<file path="src/rtl/pc_exc_ctrl.sv">
// PC / EPC holder with exception-entry sequencer (vector fetch, handler load).
// Optional PC_ALIGN_CHECK_EN raises cause 0 on misaligned committed PC writes.
module pc_exc_ctrl #(
  parameter logic [31:0] RESET_PC     = 32'h0000_0000,
  parameter logic [31:0] EXC_VEC_BASE = 32'd252,
  parameter logic [31:0] EPC_OFFSET   = 32'd4
) (
  input  logic        clk,
  input  logic        reset,
  input  logic [31:0] pc_next,
  input  logic        pc_write,
  input  logic        pc_write_cond,
  input  logic [1:0]  branch_type,
  input  logic        alu_zero,
  input  logic        alu_gt,
  input  logic        exc_opcode,
  input  logic        exc_overflow,
  input  logic        exc_div0,
  input  logic [7:0]  mem_rdata,
  input  logic        mem_valid,
  output logic [31:0] pc,
  output logic [31:0] epc,
  output logic [1:0]  exc_cause,
  output logic        busy,
  output logic        exc_mem_req,
  output logic [31:0] exc_mem_addr,
  output logic        exc_taken
);

  typedef enum logic [1:0] {
    IDLE = 2'd0,
    REQ  = 2'd1,
    LOAD = 2'd2
  } state_t;

  state_t      state_q;
  state_t      state_d;
  logic [31:0] pc_d;
  logic [31:0] epc_d;
  logic [1:0]  cause_d;
  logic        busy_d;
  logic        req_d;
  logic [31:0] addr_d;
  logic        taken_d;

  logic        br_ok;
  logic        wr_acc;
  logic        exc_any;
  logic        misalign;
  logic [1:0]  cause_in;

  always_comb begin
    br_ok = 1'b0;
    unique case (branch_type)
      2'b00: br_ok = alu_zero;
      2'b01: br_ok = !alu_zero;
      2'b10: br_ok = !alu_gt;
      2'b11: br_ok = alu_gt;
    endcase
  end

  // Several causes may be raised together; the lowest code wins.
  always_comb begin
    cause_in = 2'd0;
    priority case (1'b1)
      exc_opcode:   cause_in = 2'd1;
      exc_overflow: cause_in = 2'd2;
      exc_div0:     cause_in = 2'd3;
      default:      cause_in = 2'd0;
    endcase
  end

  assign exc_any = exc_opcode | exc_overflow | exc_div0;
  assign wr_acc  = pc_write | (pc_write_cond & br_ok);

`ifdef PC_ALIGN_CHECK_EN
  assign misalign = wr_acc & (pc_next[1:0] != 2'b00);
`else
  assign misalign = 1'b0;
`endif

  always_ff @(posedge clk) begin
    if (!reset) begin
      state_q      <= IDLE;
      pc           <= RESET_PC;
      epc          <= 32'd0;
      exc_cause    <= 2'd0;
      busy         <= 1'b0;
      exc_mem_req  <= 1'b0;
      exc_mem_addr <= 32'd0;
      exc_taken    <= 1'b0;
    end else begin
      state_q      <= state_d;
      pc           <= pc_d;
      epc          <= epc_d;
      exc_cause    <= cause_d;
      busy         <= busy_d;
      exc_mem_req  <= req_d;
      exc_mem_addr <= addr_d;
      exc_taken    <= taken_d;
    end
  end

  always_comb begin
    state_d = state_q;
    unique case (state_q)
      IDLE: if (exc_any || misalign) state_d = REQ;
      REQ:  if (mem_valid) state_d = LOAD;
      LOAD: state_d = IDLE;
      default: state_d = IDLE;
    endcase
  end

  // Registered outputs are computed from the state being entered.
  always_comb begin
    pc_d    = pc;
    epc_d   = epc;
    cause_d = exc_cause;
    busy_d  = 1'b0;
    req_d   = 1'b0;
    addr_d  = 32'd0;
    taken_d = 1'b0;
    unique case (state_q)
      IDLE: begin
        if (exc_any) begin
          cause_d = cause_in;
          epc_d   = pc - EPC_OFFSET;
        end else if (misalign) begin
          cause_d = 2'd0;
          epc_d   = pc_next;
        end else if (wr_acc) begin
          pc_d = pc_next;
        end
      end
      REQ: if (mem_valid) pc_d = {24'b0, mem_rdata};
      default: ;
    endcase
    unique case (state_d)
      REQ: begin
        busy_d = 1'b1;
        req_d  = 1'b1;
        addr_d = EXC_VEC_BASE + {30'b0, cause_d};
      end
      LOAD: begin
        busy_d  = 1'b1;
        taken_d = 1'b1;
      end
      default: ;
    endcase
  end

endmodule

</file>
<file path="config.mk">
export PLATFORM = ihp-sg13g2
export DESIGN_NAME = pc_exc_ctrl
export DESIGN_NICKNAME = d
export VERILOG_FILES = /design/src/rtl/pc_exc_ctrl.sv
export SDC_FILE = /design/constraint.sdc
export NUM_CORES = 1
export LEC_CHECK = 0
export ABC_AREA = 1
export BUFFER_PORTS_ARGS = -buffer_cell sg13g2_buf_2
export CAP_MARGIN = 0
export CORE_ASPECT_RATIO = 1.1
export CORE_MARGIN = 20
export CORE_UTILIZATION = 54
export DETAILED_ROUTE_END_ITERATION = 16
export GPL_TIMING_DRIVEN = 0
export PLACE_DENSITY_LB_ADDON = 0.1
export SYNTH_ARGS = -nofsm -noshare
export SYNTH_HDL_FRONTEND = slang
export SYNTH_SLANG_ARGS = --single-unit
</file>
<file path="constraint.sdc">
create_clock -name clk -period 2.96 [get_ports clk]
set_clock_uncertainty 0.2 [all_clocks]
set_input_delay 0.296 -clock clk [delete_from_list [all_inputs] [get_ports clk]]
set_output_delay 0.296 -clock clk [all_outputs]
set_load 0.03 [all_outputs]
</file>
==> results of run 1 <==
-- cell usage in the layout (no fill, tap or decap), types with 2 or more instances in the layout --
cell type / count
tielo: 24
nor2_1: 55
nor2_2: 5
nor4_1: 2
nor3_1: 35
nor3_2: 2
nand2_1: 25
buf_2: 128
nor2b_1: 11
o21ai_1: 46
and2_1: 2
buf_1: 76
nand4_1: 3
a21oi_1: 74
buf_8: 16
dlygate4sd3_1: 35
dfrbpq_1: 72
tiehi: 72
inv_1: 41
a21o_1: 3
nand3_1: 6
nand2b_1: 2
xnor2_1: 6
-- kinds of logic (layout without fill, tap and decap cells) --
kind of cell | Yosys count | in the layout | share of synthesized area, %
buffers and inverters | 85 | 297 | 8.464
AND/OR/NAND/NOR | 149 | 149 | 18.89
other | 2 | 96 | 0.2206
AO/OA/AOI/OAI | 124 | 124 | 17.29
XOR/XNOR | 7 | 7 | 1.544
flip-flops | 72 | 72 | 53.60
-- routing by layer --
layer	global-route usage [%]	vias to the layer above	routed length (µm)	share of wire, %
Metal1	-	2011	-	-
Metal2	32.21	1754	10510	57
Metal3	14.91	156	7069	38
Metal4	0.7917	0	1004	5.4
Metal5	0	-	0	0
-- cell usage after synthesis --
cell      number
xnor2_1        6
tiehi          1
tielo          1
nor3_2         2
nor2_2         5
and2_1         2
inv_1         33
nor2_1        55
a21oi_1       74
nand2b_1       2
xor2_1         1
nand4_1        3
o21ai_1       46
nand3_1        6
buf_1         52
dfrbpq_1      72
a22oi_1        1
nand2_1       25
nor4_1         2
nand3b_1       1
a21o_1         3
nor2b_1       11
nor3_1        35
-- stage by stage --
step	std cells	setup WS, ps	power [µW]	hold WS, ps
floorplan	533	1190	1966	165.8
global placement	661	902.5	2174	98.70
detailed placement	685	819.7	2216	99.24
CTS	744	816.1	2927	11.38
global route	745	559.2	3044	14.56
finish	745	754.3	2931	22.63
-- sequential cells by signal, indices dropped and copies added (netlist names) --
| signal | count |
|---|---|
| pc | 32 |
| epc | 32 |
| state_q | 1 |
| exc_cause | 2 |
| exc_taken | 1 |
| busy | 1 |
| exc_mem_addr | 3 |
-- how the worst max path moves through the flow --
stage | startpoint | end | slack (ps) | cells past startpoint
global route | state_q[0] | pc[29] | 560 | 11
finish | pc[2] | epc[25] | 750 | 9
floorplan | pc[2] | epc[28] | 1190 | 9
global placement | pc[2] | epc[31] | 900 | 10
detailed placement | exc_div0 | pc[29] | 820 | 11
CTS | pc[2] | epc[25] | 820 | 9
-- power by group --
part           switching (µW)  total (µW)  internal, µW
Combinational             448         688           241
Clock                     268         683           415
Sequential               68.7        1560          1490
-- area by class of cell --
type                       count  area share (%)
clock buffer                  17           4.080
inverter                      33           1.870
buffer                        52           3.929
tie                           96           7.253
sequential                    72           36.72
clock inverter                 8          0.4533
timing repair buffer         187           19.85
multi-input combinational    280           25.84
-- worst max-delay path: stages (launching register included) --
cell and delay (ps):
dfrbpq_1 240, nor2_2 100, nand4_1 250, nor2_2 130, nand3_1 170, nor3_2 120
nand3_1 300, nor2_1 320, xnor2_1 180, a21oi_1 90
==> results.toml, run 1 <==
[clock_network]
clkSinkCount = 72
numCtsBuffers = 17
postCtsSetupBuffers = 0
cts_resized = 0
cts_tree = "done"
clk_pin_slew_ps = 30
cts_root_buf = "buf_4"
postCtsHoldBufs = 34
clockBufferDepth = 2
htree_levels = 4
clk_latency_ps = 330

[synth]
synth_top_cell_area_share_pct = 53.60
ys_types = 23
yosysTopAreaCell = "dfrbpq_1"
syn_area_mm2 = 0.006581
ys_seq_area_share_pct = 53.60
ys_seq_elements = 72
avgSynthCellArea_um2 = 14.99
synth-warning-count = 1
syn_inst = 439
ys_top_cells_by_area = "dfrbpq_1 54%, a21oi_1 10%, o21ai_1 6.3%, nor2_1 6.1%, buf_1 5.7%"

[hold_path]
hold-path-endpoint = "pc[2]"
min-delay-start = "pc_next[2]"
holdPathStages = 4
hold_class = "in -> reg"

[route]
antenna_left = 0
wl_um = 18580
post-route-drc-count = 0
viasPerCell = 5.263
via_count = 3921
drt_iter0_drc = 269
wl_per_cell_um = 24.94
first_pass_iters = 4

[timing]
finalSetupViolations = 0
worstMarginPinSlew_ps = 323.2
maxSlewViolCount = 0
fin_tns_setup_ps = 0
layout_worst_path_cycle_share_pct = 74.52
min_period_ps = 2206
drv_fanout = 1
slew_headroom_pct = 87.11
finalHoldViolCount = 0
max_freq_ghz = 0.4534
rsz0062_at_grt = "no"

[run_status]
violations = "max-fanout violations"
run_status = "finished, violations left"

[setup_path]
crit_required_ps = 2970
reg2reg_slack_ps = 750
end_kind = "register"
worst_setup_path_start_kind = "register"
r2r_end = "epc[25]"
critPathMaxFanout = 6
worstSetupPathType = "reg -> reg"
cp.arrival_ps = 2210
reg2reg_from = "pc[2]"
ff2ff_path_depth = 9

[power_and_ir_drop]
power_per_cell_area_mw_per_mm2 = 305.2
peakVddDrop_v = 0.003548
p_leak_uw = 0.1857

[layout]
synthToLayoutAreaGrowth_pct = 45.96
drive_gt1_share_pct = 20.40
layout.nets = 791
fin_area_mm2 = 0.009605
register_area_mm2 = 0.003527
post-route-util_pct = 83.74
nFillCells = 457
multi_input_area_mm2 = 0.002482
antenna_cells = 0

[placed_design]
portBuffers = 128
placed_cell_area_mm2 = 0.008598
place_congestion = 0.5614
dp.final_hpwl_um = 14280

[job]
drv_cap = 0

[floorplanning]
core_area_mm2 = 0.01147
die-area_mm2 = 0.02263
die_x_um = 145.3
rows = 29
pin_count = 153
tapCellCount = 0
initial_utilization_pct = 57.37
die_y_um = 155.8

[global_routing]
grt_util_all_layers_pct = 11.36
gr-total-overflow = 0
antenna_found_initial = 0
grt_max_degree = 17
grt_pass1_wl_um = 27910
grt_pass1_vias = 3851
(Power assumes the default switching activity.)
==> inputs of run 2 (changes only) <==
Settings changed: ABC_AREA 1 to 0, CORE_UTILIZATION 54 to 50.
Clock period 2.96 ns to 2.2 ns, I/O delays scaled along.
==> results.toml, run 2 <==
[layout]
drive_gt1_share_pct = 21.85
nFillCells = 585
final_cell_mix = "128 x buf_2, 72 x dfrbpq_1, 72 x tiehi"
register_area_mm2 = 0.003527
multi_input_area_mm2 = 0.002615
top_regs = "epc (32), pc (32), exc_mem_addr (3)"
final_common_cell = "buf_2"
layout.nets = 737
synthToLayoutAreaGrowth_pct = 45.76
antenna_cells = 0

[power_and_ir_drop]
power.switching_uw = 915.5
power_uw = 3770
switching_share_pct = 24.28
p_comb_share_pct = 22.2
power.internal_uw = 2854
clkPwrFrac_pct = 24.0
p_leak_uw = 0.2639
power_per_cell_area_mw_per_mm2 = 395.1
p_seq_share_pct = 53.7
peakVddDrop_v = 0.003796

[setup_path]
worst_setup_path_start_kind = "register"
reg2reg_slack_ps = 160
crit_required_ps = 2200
end_kind = "register"
critPathMaxFanout = 8
r2r_end = "epc[11]"
cp.arrival_ps = 2040
reg2reg_from = "state_q[0]"
ff2ff_path_depth = 10
worstSetupPathType = "reg -> reg"

[route]
drt_iter0_drc = 150
first_pass_iters = 4
wl_per_cell_um = 23.10
via_count = 3387
post-route-drc-count = 0
wl_um = 15970
antenna_left = 0
viasPerCell = 4.902

[clock_network]
cts_tree = "done"
clockBufferDepth = 2
cts_resized = 0
numCtsBuffers = 17
clk_latency_ps = 330
postCtsSetupBuffers = 0
clkSinkCount = 72
clk_pin_slew_ps = 30
cts_root_buf = "buf_4"
htree_levels = 4

[synth]
synth_top_cell_area_share_pct = 53.88
syn_inst = 389
synth_xor_area_share_pct = 4.656
ys_seq_elements = 72
synth_compound_area_share_pct = 16.63
ys_types = 29
ys_seq_area_share_pct = 53.88
yosys.area_share.simple_pct = 18.65
ys_top_cells_by_area = "dfrbpq_1 54%, a21oi_1 6.5%, buf_1 5.3%, and2_1 4.9%, a21o_1 4.7%"
avgSynthCellArea_um2 = 16.83
yosysMostFrequentCell = "dfrbpq_1"
syn_area_mm2 = 0.006546
yosysTopAreaCell = "dfrbpq_1"
synth-warning-count = 1
synth_comb_area_leader = "simple AND/OR/NAND/NOR gates"
synthFlopType = "dfrbpq_1"
synthTopCellsByCount = "72 x dfrbpq_1, 48 x buf_1, 47 x a21oi_1"
yosys-mux-area-fraction_pct = 0

[floorplanning]
tapCellCount = 0
die-area_mm2 = 0.02386
initial_utilization_pct = 51.50
die_y_um = 160.0
pin_count = 153
rows = 31
die_x_um = 149.1
core_area_mm2 = 0.01271

[timing]
layout_worst_path_cycle_share_pct = 92.81
min_period_ps = 2042
maxSlewViolCount = 0
setup_ws_ps = 158.2
worstMarginPinSlew_ps = 321.4
drv_fanout = 1
finalHoldViolCount = 0
rsz0062_at_grt = "yes"
slew_headroom_pct = 87.18
finalSetupViolations = 0
fin_tns_setup_ps = 0
max_freq_ghz = 0.4898
hold_ws_ps = 8.983

[global_routing]
grt_pass1_vias = 3429
grt_pass1_wl_um = 23880
gr-total-overflow = 0
grt_max_degree = 17
grt_util_all_layers_pct = 9.133
antenna_found_initial = 0

[placed_design]
portBuffers = 128
place_congestion = 0.5534
dp.final_hpwl_um = 12700
pre_cts_slack_ps = 154.5

[hold_path]
holdPathStages = 4
hold-path-endpoint = "pc[4]"
min-delay-start = "pc_next[4]"
hold_class = "in -> reg"

[run_status]
run_status = "finished, violations left"
violations = "max-fanout violations"

[job]
drv_cap = 0
## run 2: changes by cell type in the layout (fill, tap and decap cells not counted), moves of 8 or more
cell / previous run / this run
a21oi_1: 74 / 47
nand2_1: 25 / 13
inv_1: 41 / 13
xor2_1: 1 / 11
and2_1: 2 / 35
nor2_1: 55 / 21
nor3_1: 35 / 14
a21o_1: 3 / 24
o21ai_1: 46 / 33
buf_1: 76 / 68
## run 2: power by group through the flow
stage	clock network (µW)	registers, µW	logic (µW)
CTS	926	2030	840
global route	974	2040	916
global placement	0	2040	761
finish	905	2030	838
floorplan	0	2170	386
detailed placement	0	2040	796
## run 2: through the flow
stage          instance area (µm²)  cells  utilization (%)
6_report                      9542    691            75.06
5_1_grt                       9542    691            75.06
4_1_cts                       9542    691            75.06
3_5_place_dp                  8535    631            67.14
3_3_place_gp                  8390    611            66.00
2_1_floorplan                 7229    483                -
## run 2: cells by family (layout without fill, tap and decap cells)
kind of cell	after synthesis	in the layout
and+or+nand+nor	132	132
AOI/OAI and AO/OA	108	108
DFF	72	72
buffers and inverters	54	262
xor gates and xnor gates	21	21
other	2	96
## run 2: area by class of cell
type / instances / area share, %
Timing Repair Buffer: 183 / 19.68
Multi-Input combinational cell: 261 / 27.40
Buffer: 49 / 3.803
Clock buffer: 17 / 4.107
Tie cell: 96 / 7.302
Inverter: 5 / 0.2852
Clock inverter: 8 / 0.4564
Sequential cell: 72 / 36.97
## run 2: how the worst max path moves through the flow
stage,from,to,slack (ps),cells after the start
floorplan,pc[2],epc[24],410,7
global placement,pc[2],epc[31],240,7
detailed placement,state_q[0],epc[9],150,10
CTS,state_q[0],epc[9],130,10
global route,state_q[0],epc[0],-0.2,10
finish,state_q[0],epc[11],160,10
## run 2: worst max-delay path, stage by stage, from the launching register on
cell and delay [ps]:
dfrbpq_1 190, buf_1 90, buf_1 150, nor2_1 240
nor2b_1 200, buf_1 150, buf_1 180, buf_1 130
buf_1 200, o21ai_1 90, a21oi_1 80
## run 2: what timing repair did
item | 4_1_cts | 5_1_grt
hold buffers | 35 | 0
endpoints found under the setup margin | 0 | 1
endpoints found under the hold margin | 38 | 0
## run 2: per-layer routing
layer,routed length [µm],global-route usage [%],vias up
Metal1,-,-,1852
Metal2,8888,23.83,1484
Metal3,6805,13.77,49
Metal4,246,0,2
Metal5,23,0,-
==> inputs of run 3 (changes only) <==
Settings changed: CORE_UTILIZATION 50 to 51, CTS_BUF_LIST set to sg13g2_buf_4 sg13g2_buf_8, RECOVER_POWER set to 100.
==> results.toml, run 3 (synthesized netlist as in run 2, its figures left out) <==
[power_and_ir_drop]
peakVddDrop_v = 0.003951
power_per_cell_area_mw_per_mm2 = 398.2
clkPwrFrac_pct = 24.4
p_seq_share_pct = 54.0
power.switching_uw = 928.8
power.internal_uw = 2823
p_leak_uw = 0.2346
switching_share_pct = 24.76
p_comb_share_pct = 21.7
power_uw = 3752

[floorplanning]
initial_utilization_pct = 53.69
rows = 30
die_y_um = 158.8
tapCellCount = 0
core_area_mm2 = 0.01219
pin_count = 153
die_x_um = 148.0
die-area_mm2 = 0.02351

[setup_path]
end_kind = "register"
crit_required_ps = 2210
crit_path_frequent_cell = "or4_1"
cp.arrival_ps = 2040
reg2reg_from = "pc[2]"
critical-path-top-delay-family = "simple AND/OR/NAND/NOR gates"
worstSetupPathType = "reg -> reg"
ff2ff_path_depth = 8
reg2reg_slack_ps = 170
worstPathCellList = "or4_1 > buf_4 > or4_1 > nor4_2 > buf_1 > nand3b_1 > xor2_1 > a21oi_2"
crit_slowest_cell = "or4_1"
cp.buffers_inverters = 2
worst_setup_path_start_kind = "register"
r2r_end = "epc[31]"
critPathMaxFanout = 8
cp_slowest_stage_delay_ps = 270

[clock_network]
clk_latency_ps = 330
cts_root_buf = "buf_4"
cts_tree = "done"
postCtsSetupBuffers = 0
numCtsBuffers = 17
clk_pin_slew_ps = 30
clkSinkCount = 72
htree_levels = 4
clockBufferDepth = 2

[layout]
antenna_cells = 0
drive_gt1_share_pct = 10.69
post-route-util_pct = 77.28
final_common_cell = "buf_1"
layout.nets = 738
top_regs = "epc (32), pc (32), exc_mem_addr (3)"
synthToLayoutAreaGrowth_pct = 43.93
final_cell_mix = "147 x buf_1, 72 x dfrbpq_1, 72 x tiehi"
stdcell_count = 692

[hold_path]
min-delay-start = "pc_next[6]"
hold-path-endpoint = "pc[6]"
holdPathStages = 4
hold_class = "in -> reg"

[job]
drv_cap = 0

[global_routing]
antenna_found_initial = 0
grt_max_degree = 17
grt_pass1_vias = 3536
grt_pass1_wl_um = 24850
gr-total-overflow = 0
grt_util_all_layers_pct = 9.550

[placed_design]
place_congestion = 0.5641
portBuffers = 128
place_inst = 631
dp.final_hpwl_um = 13150

[timing]
rsz0062_at_grt = "no"
fin_tns_setup_ps = 0
drv_fanout = 1
layout_worst_path_cycle_share_pct = 92.45
finalSetupViolations = 0
max_freq_ghz = 0.4917
maxSlewViolCount = 0
finalHoldViolCount = 0
worstMarginPinSlew_ps = 340.0
min_period_ps = 2034
slew_headroom_pct = 86.44

[run_status]
run_status = "finished, violations left"
violations = "max-fanout violations"

[route]
wl_per_cell_um = 23.69
wl_um = 16390
post-route-drc-count = 0
viasPerCell = 4.964
first_pass_iters = 4
antenna_left = 0
drt_iter0_drc = 170
via_count = 3435
==> run 3: layer usage <==
| layer | global-route usage (%) | up-vias | wire length, µm |
|---|---|---|---|
| Metal5 | 0 | - | 0 |
| Metal4 | 0 | 0 | 343 |
| Metal3 | 14.18 | 65 | 7115 |
| Metal2 | 25.24 | 1506 | 8934 |
| Metal1 | - | 1864 | - |
==> run 3: repair_timing <==
item                                   in CTS  in global routing
endpoints found under the hold margin      39                  0
resized for setup                           0                  2
setup endpoints to repair                   0                 24
hold buffers                               36                  0
==> run 3: how the worst max path moves through the flow <==
stage	from	end	slack, ps	depth (start not counted)
6_report	pc[2]	epc[31]	170	8
3_5_place_dp	state_q[0]	pc[8]	130	11
4_1_cts	state_q[0]	pc[8]	120	11
5_1_grt	pc[2]	epc[31]	60	8
2_1_floorplan	pc[2]	epc[24]	410	7
3_3_place_gp	pc[2]	epc[31]	260	7
==> run 3: per-stage QoR <==
| stage | cell area, µm² | worst slack [ps] | hold WS (ps) |
|---|---|---|---|
| 6_report | 9422 | 166.2 | 10.92 |
| 5_1_grt | 9422 | 64.56 | 0.04780 |
| 4_1_cts | 9558 | 118.6 | 4.262 |
| 3_5_place_dp | 8535 | 134.6 | 99.89 |
| 3_3_place_gp | 8390 | 259.3 | 85.01 |
| 2_1_floorplan | 7229 | 409.3 | 93.53 |
==> run 3: final cells by class <==
type / count / area [µm²]
tie cells: 96 / 696.7
clock inverters: 8 / 43.55
fillers: 551 / 2771
plain buffers: 49 / 362.9
clock buffers: 17 / 391.9
multi-input cells: 261 / 2622
flip-flops and latches: 72 / 3527
inverters: 5 / 27.22
repair buffers: 184 / 1751
==> run 3: power groups by stage <==
stage               clock network (µW)  registers [µW]  logic [µW]
floorplan                            0            2170         386
global placement                     0            2040         760
detailed placement                   0            2040         797
CTS                                934            2030         842
global route                       992            2030         882
finish                             914            2020         813
==> run 3: tightest hold or removal path, stage by stage <==
cell and delay, ps:
buf_2 60, a21oi_1 80, a21oi_1 80, nor2b_1 70
